## config.mk

```make
export PLATFORM = ihp-sg13g2
export DESIGN_NAME = icache
export DESIGN_NICKNAME = d
export VERILOG_FILES = /design/src/rtl/icache.sv
export SDC_FILE = /design/constraint.sdc
export NUM_CORES = 1
export LEC_CHECK = 0
export ABC_AREA = 1
export BUFFER_PORTS_ARGS = -buffer_cell sg13g2_buf_4
export CAP_MARGIN = 20
export CORE_MARGIN = 24
export CORE_UTILIZATION = 25
export CTS_BUF_LIST = sg13g2_buf_8 sg13g2_buf_16
export CTS_CLUSTER_SIZE = 6
export DETAILED_ROUTE_END_ITERATION = 10
export GPL_TIMING_DRIVEN = 1
export PLACE_DENSITY_LB_ADDON = 0.2
export SYNTH_ARGS = -nofsm -noshare
export SYNTH_HDL_FRONTEND = slang
export SYNTH_SLANG_ARGS = --single-unit
```

## constraint.sdc

```tcl
create_clock -name CLK -period 1.5 [get_ports CLK]
set_input_delay 0.075 -clock CLK [delete_from_list [all_inputs] [get_ports CLK]]
set_output_delay 0.075 -clock CLK [all_outputs]
set_load 0.02 [all_outputs]
```

## src/rtl/icache.sv

```systemverilog
// Direct-mapped, read-only instruction cache with one-word frames.
// Hits are combinational; a miss runs a single-word fill through FILL before hitting.
module icache #(
  parameter int NFRAMES = 16
) (
  input  logic        CLK,
  input  logic        nRST,
  input  logic        imemREN,
  input  logic [31:0] imemaddr,
  output logic        ihit,
  output logic [31:0] imemload,
  output logic        iREN,
  output logic [31:0] iaddr,
  input  logic        iwait,
  input  logic [31:0] iload
);

  localparam int IW = $clog2(NFRAMES);
  localparam int TW = 30 - IW;

  typedef enum logic {IDLE, FILL} state_t;

  state_t               state, next_state;
  logic [NFRAMES-1:0]   valid;
  logic [TW-1:0]        tag_mem  [NFRAMES];
  logic [31:0]          data_mem [NFRAMES];

  logic [IW-1:0] index;
  logic [TW-1:0] tag;
  logic          hit;
  logic          fill_done;
  logic          unused_offset;

  assign index         = imemaddr[IW+1:2];
  assign tag           = imemaddr[31:IW+2];
  assign unused_offset = ^imemaddr[1:0];

  assign hit       = imemREN && valid[index] && (tag_mem[index] == tag) && (state == IDLE);
  assign fill_done = (state == FILL) && !iwait;

  // NOTE: sequential state uses non-blocking assignments so every register
  // samples the pre-edge values, independent of statement order.
  always_ff @(posedge CLK or negedge nRST) begin
    if (!nRST) begin
      state <= IDLE;
      valid <= '0;
    end else begin
      state <= next_state;
      if (fill_done) valid[index] <= 1'b1;
    end
  end

  // NOTE: tag/data arrays carry no reset so they can map onto plain RAM;
  // the valid bits alone make their power-up contents harmless.
  always_ff @(posedge CLK) begin
    if (fill_done) begin
      tag_mem[index]  <= tag;
      data_mem[index] <= iload;
    end
  end

  // NOTE: every output is defaulted first so no path through the case
  // leaves a signal unassigned and infers a latch.
  always_comb begin
    next_state = state;
    ihit       = 1'b0;
    imemload   = '0;
    iREN       = 1'b0;
    iaddr      = '0;
    unique case (state)
      IDLE: begin
        ihit     = hit;
        // Unwritten frames read as zero so imemload is clean out of reset.
        imemload = valid[index] ? data_mem[index] : '0;
        if (imemREN && !hit) next_state = FILL;
      end
      FILL: begin
        iREN  = 1'b1;
        iaddr = {imemaddr[31:2], 2'b00};
        if (!iwait) next_state = IDLE;
      end
      default: next_state = IDLE;
    endcase
  end

endmodule

```

== Word level (Yosys, flattened, before mapping) ==
Memory sizes are Yosys's and may differ from the RTL's.
Cells that the tools add are included.

* Memories kept: 2
* Input port bits: 68
* Memory bits (writable): 928
* Register bits after elaboration: 17
* Logic and storage cells: 31
* Output and inout bits: 66

* Equal/unequal tests: 1
* Bitwise logic cells: 2
* Order comparisons: 2
* Multiplexer cells: 14
* Reductions and logical operators: 8

{| class="wikitable"
|+ Memories
! name !! depth !! bits a word !! rd ports !! clocked after Yosys merged registers in !! write ports !! RTL line !! text
|-
| data_mem || 16 || 32 || 1 || 0 || 1 || 26 || <nowiki>logic [31:0] data_mem [NFRAMES];</nowiki>
|-
| tag_mem || 16 || 26 || 1 || 0 || 1 || 25 || <nowiki>logic [TW-1:0] tag_mem [NFRAMES];</nowiki>
|}

{| class="wikitable"
|+ Operator list
! operator !! count
|-
| $mux 32 || 3
|-
| $eq 26x26->1 || 1
|-
| $or 16x16->16 || 1
|-
| $mux 1 || 8
|-
| $logic_and 1x1->1 || 6
|-
| $lt 4x5->1 const B || 1
|-
| $bmux 1 s4 || 1
|-
| $demux 1 s4 || 1
|-
| $ge 4x1->1 const B || 1
|-
| $logic_not 1->1 || 2
|-
| $pmux 1 s2 || 1
|-
| $not 1->1 || 1
|}

== Longest topological paths before layout ==
Gate-level depths: netlist of the first run.

* Word-level depth: 9
* Depth in mapped cells: 20
* Gate-level depth less buffers: 16

== Worst setup path after synthesis of the first run ==
OpenSTA, ideal clock, no wires.

* Path type: input-to-reg
* Start point: input port imemaddr[2]
* End point: register state
* Data arrival time: 1.229 ns
* Cell stages on the path: 19
* Required time: 1.379 ns
* Path buffers: 5
* Path slack: 0.150 ns
* Library setup time: 0.121 ns
* Cells stage by stage: buf_16 -> buf_16 -> nor2_2 -> buf_8 -> buf_16 -> buf_16 -> nand2_2 -> o21ai_1 -> nor2_2 -> nor2_2 -> nor2_2 -> nand2_1 -> nand2_2 -> nand2_1 -> nand2_2 -> nor2_2 -> nand3_1 -> nor2_2 -> nor2b_2

* Word-level cells in the longest chain between the ends: 9
* Elaborated cells on any way between the ends: 11
* Those cells by class: eq/ne (1); mux (4); reduce/logical (5); memory (1)

{| class="wikitable"
|+ RTL lines
! what !! RTL line !! text
|-
| start, declared || 9 || <nowiki>input logic [31:0] imemaddr,</nowiki>
|-
| branches (longest 3 deep; another with $mem_v2 16x26) || - ||
|-
| $logic_and 1x1->1 (*) (2 in a row) || 38 || <nowiki>assign hit = imemREN && valid[index] && (tag_mem[index] == tag) && (state == IDLE);</nowiki>
|-
| $logic_not 1->1 (*) || 75 || <nowiki>if (imemREN && !hit) next_state = FILL;</nowiki>
|-
| $logic_and 1x1->1 (*) || 75 ||
|-
| $mux 1 (*) || 75 ||
|-
| $pmux 1 s2 (*) || 70 || <nowiki>unique case (state)</nowiki>
|-
| net next_state || 23 || <nowiki>state_t state, next_state;</nowiki>
|-
| end signal, assigned || 48 || <nowiki>state <= next_state;</nowiki>
|-
| end, declared || 23 ||
|}

Mark *: on every way through the listed nets, which the timed path passes. The select of a mux whose other input is x is not followed.
A chain may end at the register's enable or synchronous reset.

== Final worst setup path of the first run ==
* Start point: memory tag_mem[10][0] (netlist bit)
* End point: output port ihit

* Word-level cells in the longest chain between the ends: 5

{| class="wikitable"
|+ RTL lines
! what !! RTL line !! text
|-
| start, declared || 25 ||
|-
| $mem_v2 16x26 || - ||
|-
| $eq 26x26->1 || 38 ||
|-
| $logic_and 1x1->1 (2 in a row) || 38 ||
|-
| $mux 1 || 70 ||
|-
| end, declared || 10 || <nowiki>output logic ihit,</nowiki>
|}

Every way passes these cells.

==> flow_summary.yaml, run 1 <==
status:
  status: "complete, but fails checks"
  violations: "fanout limit, setup timing"
cts:
  clock_latency_ns: 0.43
  htreeDepth: 5
  cts_tree: "done"
  clkTransAtPathRegs_ns: 0.02
  cts_buffer_depth: 4
  cts-buffers-inserted: 207
  cts_sinks: 945
  root_buffer: "buf_16"
floorplan:
  num_io_pins: 134
  rows: 150
  die_w_um: 620.5
  initial_utilization_pct: 25.26
  core_um2: 324400
  die_h_um: 620.5
  die-area_um2: 385000
  nWellTaps: 0
timing:
  drv_fanout: 1
  drv_slew: 0
  hold_viol: 0
  period_share_pct: 117.2
  fin_skew_ns: 0.009940
  max_freq_mhz: 568.7
  max-slew-margin-rel_pct: 85.88
  setup_ws_ns: -0.2584
  period_needed_ns: 1.758
  tns_ns: -5.656
  final-setup-viol-count: 34
  rsz0062_at_grt: "yes"
  holdWs_ns: 0.08932
  worstMarginPinSlew_ns: 0.3541
critical_path:
  critPathMaxFanout: 2
  crit_type: "reg2out"
  reg2reg_depth: 17
  timing.rr.start: "tag_mem[10][0]$_DFFE_PP_"
  worstSetupStartpoint: "tag_mem[10][0]$_DFFE_PP_"
  startpoint_type: "flop"
  cp.required_ns: 1.42
  end_kind: "output port"
  regToRegSetupSlack_ns: -0.02
  arrival_ns: 1.68
  rr_endpoint: "state$_DFF_PN0_"
run:
  drv_cap: 0
synthesis:
  syn_avg_cell_area_um2: 16.64
  yosys_warnings: 1
  ys_ff_latch: 945
  syn_area_um2: 81950
  yosysSeqAreaShare_pct: 56.50
  syn_inst: 4925
  ys_types: 25
final_layout:
  syn_to_final_growth_pct: 34.57
  final_nets: 6778
  drive_above_1_share_pct: 20.22
  fin_util_pct: 33.99
  antenna_cells: 0
power_and_ir_drop:
  vdd_drop_max_uv: 40080
  power_density_nw_per_um2: 733.1
  static-leakage-power_nw: 14180
  clkPwrFrac_pct: 36.4
  switchingPower_w: 0.01539
  power_frac_seq_pct: 53.9
  intPower_w: 0.06544
  combPwrFrac_pct: 9.7
  switching_share_pct: 19.04
detailed_routing:
  vias: 37240
  drtPass1Iterations: 4
  avgViaCountPerCell: 5.549
  drc: 0
  drtAntennaViolNets: 0
  drt_iter0_drc: 1326
  totalWireLength_um: 206300
  wl_per_cell_um: 30.74
min_path:
  hp-start: "imemaddr[29]"
  holdPathStages: 4
  min_path_type: "in2reg"
  min_to: "tag_mem[7][23]$_DFFE_PP_"
place:
  post-dp-hpwl_um: 156400
  pre_cts_ws_ns: -0.6181
  routabilityCongestion: 0.4832
  port_buffers: 129
grt:
  grt_pass1_wl_um: 301300
  grt_max_degree: 17
  antenna_found_initial: 0
  grt_pass1_vias: 39280
  grt.overflow.total: 0
  track_usage_pct: 6.774
## placed cells by master (no fill, tap or decap), types with 128 or more instances in the layout
| cell | instances |
|---|---|
| nand2_1 | 1497 |
| tiehi | 928 |
| dfrbpq_1 | 937 |
| buf_16 | 279 |
| nand2_2 | 192 |
| nand3_1 | 128 |
| buf_8 | 255 |
| buf_1 | 331 |
| nor2_2 | 211 |
| a22oi_1 | 322 |
| o21ai_1 | 950 |
| buf_4 | 254 |
## worst max-delay path: stages (launching register included)
cell	delay (ns)
dfrbpq_2	0.18
inv_2	0.03
o21ai_1	0.09
nor2_2	0.07
nor2_2	0.04
nor2_2	0.05
buf_1	0.07
nand3_1	0.08
nand2_2	0.07
nand2_2	0.12
nor2_2	0.07
nand3_1	0.11
buf_4	0.11
nor2_2	0.09
buf_8	0.10
## metrics by stage
step	total power, W	cell area, um2	std cells
after floorplan	0.04823	88680	5853
after global placement	0.05100	98620	6435
after detailed placement	0.05117	98630	6436
after CTS	0.08112	110000	6710
after global routing	0.08372	110300	6711
final	0.08084	110300	6711
## cell type report
cell class,count,area (um2)
Sequential cell,945,46310
Timing Repair Buffer,1069,17140
Inverter,120,733.0
Clock buffer,210,9504
Tie cell,930,6750
Fill cell,20880,214100
Multi-Input combinational cell,3437,29840
## worst max-delay path by stage
stage,endpoint,cells past startpoint,slack (ns)
2_1_floorplan,state$_DFF_PN0_,19,0.15
3_3_place_gp,imemload[9],17,-0.49
3_5_place_dp,state$_DFF_PN0_,21,-0.62
4_1_cts,ihit,14,-0.37
5_1_grt,ihit,14,-0.48
6_report,ihit,14,-0.26
## flip-flops by register name (all words and copies together) (netlist names)
signal    flops
data_mem    512
state         1
tag_mem     416
valid        16
## cells in the mapped netlist
master	n	share of area (%)
buf_1	80	0.71
buf_2	214	2.4
buf_4	85	1.5
dfrbpq_1	945	57
tielo	1	0.0089
nor2_1	84	0.74
xnor2_1	1	0.018
nor2b_2	4	0.062
inv_1	109	0.72
inv_16	1	0.042
buf_8	14	0.40
nor2b_1	4	0.044
nor2_2	204	2.7
inv_2	8	0.071
nand2b_1	16	0.18
a22oi_1	322	4.3
inv_8	1	0.022
nand2_2	173	2.3
nand3_1	128	1.4
o21ai_1	950	11
buf_16	28	1.6
a21oi_1	35	0.39
nand2_1	1516	13
inv_4	1	0.013
tiehi	1	0.0089
## kinds of logic (layout without fill, tap and decap cells)
| logic type | count (synthesis) | after routing | synth area share [%] |
|---|---|---|---|
| AND/OR/NAND/NOR | 2129 | 2129 | 20.88 |
| AO/OA/AOI/OAI | 1307 | 1307 | 15.17 |
| other | 2 | 930 | 0.01772 |
| buffers and inverters | 541 | 1399 | 7.410 |
| flip-flops | 945 | 945 | 56.50 |
| XOR/XNOR | 1 | 1 | 0.01772 |
## repair_timing
item | 4_1_cts | 5_1_grt
pin swaps | 15 | 18
gates resized for setup | 118 | 57
hold buffers | 60 | 0
setup buffers | 19 | 10
hold endpoints to repair | 343 | 0
setup endpoints to repair | 62 | 78
## power by group through the flow
| stage | combinational, W | clock, W | sequential, W |
|---|---|---|---|
| floorplan | 0.00514 | 0 | 0.0431 |
| global placement | 0.00725 | 0 | 0.0438 |
| detailed placement | 0.00737 | 0 | 0.0438 |
| CTS | 0.00777 | 0.0298 | 0.0436 |
| global route | 0.00891 | 0.0308 | 0.0440 |
| finish | 0.00786 | 0.0294 | 0.0436 |
## metal layers
| layer | wire, um | vias to the layer above | track usage, % |
|---|---|---|---|
| Metal1 | - | 19850 | - |
| Metal5 | 49 | - | 0 |
| Metal3 | 100800 | 321 | 12.32 |
| Metal2 | 103400 | 17070 | 14.94 |
| Metal4 | 2094 | 2 | 0.01797 |
No activity file was read; power rests on OpenSTA's default activity.
==> inputs of run 2 (changes only) <==
BUFFER_PORTS_ARGS = not set   (was -buffer_cell sg13g2_buf_4)
DONT_BUFFER_PORTS = 1   (was not set)
PLACE_DENSITY = 0.46   (was not set)
PLACE_DENSITY_LB_ADDON = not set   (was 0.2)
==> run 2 against run 1 <==
  * The run still ends with fanout limit, setup timing unresolved
  * Clock power barely moved
  * Non-clock buffer count fell by 172
  * Power fell by 0.81%
  * Core utilization fell by 1.0 points
  * Die area did not move
  * Final cell count fell by 2.6%
  * Worst setup slack improved by 0.015 ns
  * Routed wire length fell by 0.73%
==> flow_summary.yaml, run 2 (synthesis results as in run 1) <==
status:
  status: "complete, but fails checks"
  violations: "fanout limit, setup timing"
detailed_routing:
  drt_iter0_drc: 1328
  wl_per_cell_um: 31.32
  drtPass1Iterations: 4
  totalWireLength_um: 204800
  drc: 0
  vias: 36660
  avgViaCountPerCell: 5.606
  drtAntennaViolNets: 0
cts:
  htreeDepth: 5
  clock_latency_ns: 0.43
  cts-buffers-inserted: 207
  cts_sinks: 945
  root_buffer: "buf_16"
  cts_tree: "done"
  cts_buffer_depth: 4
  clkTransAtPathRegs_ns: 0.02
timing:
  period_share_pct: 116.2
  setup_ws_ns: -0.2431
  hold_viol: 0
  fin_skew_ns: 0.008157
  max-slew-margin-rel_pct: 86.82
  worstMarginPinSlew_ns: 0.3306
  drv_slew: 0
  drv_fanout: 1
  period_needed_ns: 1.743
  final-setup-viol-count: 34
  max_freq_mhz: 573.7
  holdWs_ns: 0.06502
  rsz0062_at_grt: "yes"
final_layout:
  syn_to_final_growth_pct: 30.53
  top_regs: "data_mem: 512 flops, tag_mem: 416 flops, valid: 16 flops"
  drive_above_1_share_pct: 18.12
  final_nets: 6606
  top_register: "data_mem"
  largest_reg_flops: 512
  fin_area_um2: 107000
  fin_util_pct: 32.97
  antenna_cells: 0
  final_cell_mix: "nand2_1, o21ai_1, dfrbpq_1"
  final_common_cell: "nand2_1"
critical_path:
  path_cells: "nand3_1, nand2_2, nor2_2, nor2_2, nor2_2, nand2_2, nand2_2, nand2_2, nand2_2, nor2_2, nand3_1, buf_4, nor2_2, buf_2, buf_2, buf_1, buf_1, buf_1, buf_1, buf_2, nor2b_2"
  end_kind: "flop"
  crit_type: "reg2reg"
  crit_family: "simple AND/OR/NAND/NOR gates"
  critPathBufInv: 8
  critPathMaxFanout: 2
  cp_slowest_cell: "dfrbpq_2"
  arrival_ns: 2.06
  cp.required_ns: 1.81
  startpoint_type: "flop"
  slowest_delay_ns: 0.18
power_and_ir_drop:
  vdd_drop_max_uv: 46990
  intPower_w: 0.06511
  combPwrFrac_pct: 9.2
  power_frac_seq_pct: 54.2
  static-leakage-power_nw: 14330
  switching_share_pct: 18.79
  switchingPower_w: 0.01507
  clkPwrFrac_pct: 36.6
  power_density_nw_per_um2: 749.7
place:
  pre_cts_ws_ns: -0.5060
  post-dp-hpwl_um: 150000
  port_buffers: 0
  routabilityCongestion: 0.4839
  placed_area_um2: 95420
grt:
  track_usage_pct: 6.717
  grt_pass1_vias: 38730
  grt_max_degree: 100
  grt_pass1_wl_um: 297900
  grt.overflow.total: 0
  antenna_found_initial: 1
floorplan:
  num_io_pins: 134
  nWellTaps: 0
  rows: 150
  die_w_um: 620.5
  core_um2: 324400
  die_h_um: 620.5
  die-area_um2: 385000
  initial_utilization_pct: 25.26
min_path:
  min_path_type: "in2reg"
run:
  drv_cap: 0
-- run 2: cell count changes in the layout (fill, tap and decap cells not counted), moves of 5 or more --
cell,delta
buf_4,-97
buf_8,-53
buf_1,-31
buf_2,+20
buf_16,-12
nand2_1,+11
nand2_2,-11
inv_1,+9
inv_2,-9
dfrbpq_1,+5
dfrbpq_2,-5
nor2_1,+5
nor2_2,-5
-- run 2: routing by layer --
layer	vias to the layer above	part of all wire, %	wire length (um)	GRT usage, %
Metal3	311	50	101600	12.37
Metal5	-	0.025	51	0
Metal4	5	1.2	2465	0.06661
Metal1	19470	-	-	-
Metal2	16870	49	100800	14.58
-- run 2: per-stage QoR --
| stage | std cells | total power, W | setup TNS [ns] |
|---|---|---|---|
| floorplan | 5853 | 0.04823 | 0 |
| detailed placement | 6260 | 0.05066 | -12.45 |
| global placement | 6259 | 0.05047 | -14.19 |
| finish | 6539 | 0.08019 | -2.304 |
| CTS | 6537 | 0.08050 | -7.344 |
| global route | 6539 | 0.08298 | -9.815 |
-- run 2: layout make-up --
| class | instances | area (um2) |
|---|---|---|
| fillers | 20990 | 217500 |
| flip-flops and latches | 945 | 46300 |
| multi-input cells | 3437 | 29780 |
| repair buffers | 897 | 13910 |
| clock buffers | 210 | 9504 |
| tie cells | 930 | 6750 |
| inverters | 120 | 716.7 |
-- run 2: repair_timing --
action / CTS / global route
gates resized for setup: 105 / 20
hold buffers: 61 / 0
endpoints found under the hold margin: 666 / 0
setup endpoints to repair: 91 / 44
pin swaps: 16 / 13
setup buffers: 14 / 2
-- run 2: power by group through the flow --
| stage | clock, W | sequential, W | combinational (W) |
|---|---|---|---|
| after floorplan | 0 | 0.0431 | 0.00514 |
| after CTS | 0.0297 | 0.0435 | 0.00733 |
| after detailed placement | 0 | 0.0437 | 0.00693 |
| after global placement | 0 | 0.0437 | 0.00680 |
| after global routing | 0.0307 | 0.0439 | 0.00838 |
| final | 0.0293 | 0.0435 | 0.00737 |
-- run 2: path summary, 6_finish.rpt --
path	startpoint	end	slack, ns	depth (start not counted)
max	tag_mem[7][23]$_DFFE_PP_	state$_DFF_PN0_	-0.24	21
min	imemaddr[13]	tag_mem[10][7]$_DFFE_PP_	0.07	3
max reg2reg	tag_mem[7][23]$_DFFE_PP_	state$_DFF_PN0_	-0.24	21
min reg2reg	valid[2]$_DFFE_PN0P_	valid[2]$_DFFE_PN0P_	0.28	1
max in group asynchronous	nRST	valid[15]$_DFFE_PN0P_	0.68	3
min in group asynchronous	nRST	state$_DFF_PN0_	0.31	1
-- run 2: worst min-delay path, cell delays in order --
cell,delay [ns]
inv_1,0.05
buf_1,0.18
o21ai_1,0.12
==> inputs of run 3 (changes only) <==
CORE_UTILIZATION = 62   (was 25)
PLACE_DENSITY = 0.89   (was 0.46)
==> run 3 against run 2 <==
  * The run still ends with fanout limit, setup timing unresolved
  * First-iteration DRC count rose to 5.6 times the previous value
  * Count of clock-buffer cells in the layout did not move
  * Register-to-register slack improved by 0.14 ns
  * Clock skew rose by 0.0035 ns
  * Sequential share of layout area rose by 0.57 points
  * Via count rose by 36%
  * Worst hold slack improved by 0.031 ns
  * Die area fell by 56%
  * Maximum frequency fell by 4.4%
  * Flip-flop and latch count did not move
  * Largest power group unchanged
==> flow_summary.yaml, run 3 (synthesis results as in run 1) <==
final_layout:
  fin_area_um2: 105600
  largest_reg_flops: 512
  syn_to_final_growth_pct: 28.85
  final_nets: 6603
  seq_area_um2: 46310
  n_fill_cell: 3728
  top_register: "data_mem"
  multi_input_area_um2: 29970
  drive_above_1_share_pct: 18.60
  final_common_cell: "nand2_1"
  fin_util_pct: 80.92
  antenna_cells: 0
  top_regs: "data_mem: 512 flops, tag_mem: 416 flops, valid: 16 flops"
  final_cell_mix: "nand2_1, o21ai_1, dfrbpq_1"
timing:
  setup_ws_ns: -0.3239
  worstMarginPinSlew_ns: 0.4410
  max_freq_mhz: 548.3
  drv_fanout: 1
  final-setup-viol-count: 41
  rsz0062_at_grt: "yes"
  period_share_pct: 121.6
  hold_viol: 0
  tns_ns: -7.436
  max-slew-margin-rel_pct: 82.41
  period_needed_ns: 1.824
  fin_skew_ns: 0.01166
  drv_slew: 0
run:
  drv_cap: 0
cts:
  cts-buffers-inserted: 207
  clock_latency_ns: 0.42
  htreeDepth: 5
  root_buffer: "buf_16"
  clkTransAtPathRegs_ns: 0.02
  cts_sinks: 945
  cts_tree: "done"
  cts_buffer_depth: 4
detailed_routing:
  avgViaCountPerCell: 7.634
  highest_layer: "Metal5"
  wl_per_cell_um: 43.57
  metal4WireLength_um: 65500
  drc: 0
  vias: 49900
  drtPass1Iterations: 5
  drt_iter0_drc: 7475
  drtAntennaViolNets: 0
  wl_metal3_um: 101800
  wl_metal2_um: 114500
  totalWireLength_um: 284700
critical_path:
  crit_type: "reg2out"
  end_kind: "output port"
  arrival_ns: 1.75
  startpoint_type: "flop"
  critPathMaxFanout: 2
  cp.required_ns: 1.42
floorplan:
  initial_utilization_pct: 62.80
  nWellTaps: 0
  core_um2: 130500
  rows: 95
  die_w_um: 411.6
  die-area_um2: 169400
  die_h_um: 411.6
  num_io_pins: 134
grt:
  grt.overflow.total: 0
  grt_pass1_vias: 45340
  grt_max_degree: 100
  antenna_found_initial: 0
  grt_pass1_wl_um: 386300
  track_usage_pct: 19.78
power_and_ir_drop:
  power_density_nw_per_um2: 794.5
  vdd_drop_max_uv: 58810
  static-leakage-power_nw: 2705
status:
  violations: "fanout limit, setup timing"
  status: "complete, but fails checks"
place:
  port_buffers: 0
  post-dp-hpwl_um: 136300
  routabilityCongestion: 0.4956
  placed_area_um2: 93620
min_path:
  min_path_type: "in2reg"
## run 3: layout make-up
type / count / area share [%]
flip-flops and latches: 945 / 43.86
multi-input cells: 3437 / 28.38
repair buffers: 894 / 11.69
clock buffers: 210 / 9.001
tie cells: 930 / 6.392
inverters: 120 / 0.6770
## run 3: power by group
| part | internal (W) | switching [W] |
|---|---|---|
| sequential | 0.0416 | 0.00284 |
| combinational | 0.00318 | 0.00615 |
| clock | 0.0203 | 0.00980 |
| total | 0.0651 | 0.0188 |
## run 3: per-layer routing
layer / up-vias / global-route usage, %
Metal4: 452 / 7.950
Metal1: 19430 / -
Metal3: 6945 / 25.56
Metal2: 23070 / 48.51
Metal5: - / 0.2188
## run 3: worst paths after layout
check,startpoint,depth (start not counted),slack [ns],endpoint
max,tag_mem[6][7]$_DFFE_PP_,11,-0.32,ihit
min,imemaddr[16],8,0.1,state$_DFF_PN0_
max reg2reg,state$_DFF_PN0_,8,-0.10,data_mem[0][26]$_DFFE_PP_
min reg2reg,valid[6]$_DFFE_PN0P_,1,0.28,valid[6]$_DFFE_PN0P_
max in group asynchronous,nRST,3,0.55,valid[12]$_DFFE_PN0P_
min in group asynchronous,nRST,1,0.32,valid[1]$_DFFE_PN0P_
## run 3: critical path: stages, from the launching register on
cell and delay [ns]:
dfrbpq_1 0.19, inv_1 0.06, o21ai_1 0.11, nor2_1 0.10, nor2_1 0.08, nor2_2 0.08, nand2_2 0.09, xnor2_1 0.16
nor2_2 0.12, nand3_1 0.14, nor2_2 0.10, buf_8 0.10
## run 3: metrics by stage
stage	instances	total power (W)	hold WS (ns)	setup slack, ns
final	6536	0.08389	0.09618	-0.3239
after global routing	6536	0.08503	0.07806	-0.4934
after CTS	6517	0.08107	0.03435	-0.2355
after detailed placement	6236	0.05067	0.2012	-0.2270
after global placement	6236	0.04989	0.2025	-0.2163
after floorplan	5853	0.04823	0.1720	0.1504
## run 3: repair_timing
item                       CTS  global route
pin swaps                   42            46
setup buffers               11            20
gates resized for setup    151            80
setup endpoints to repair   55           445
hold endpoints to repair   370             0
hold buffers                62             0
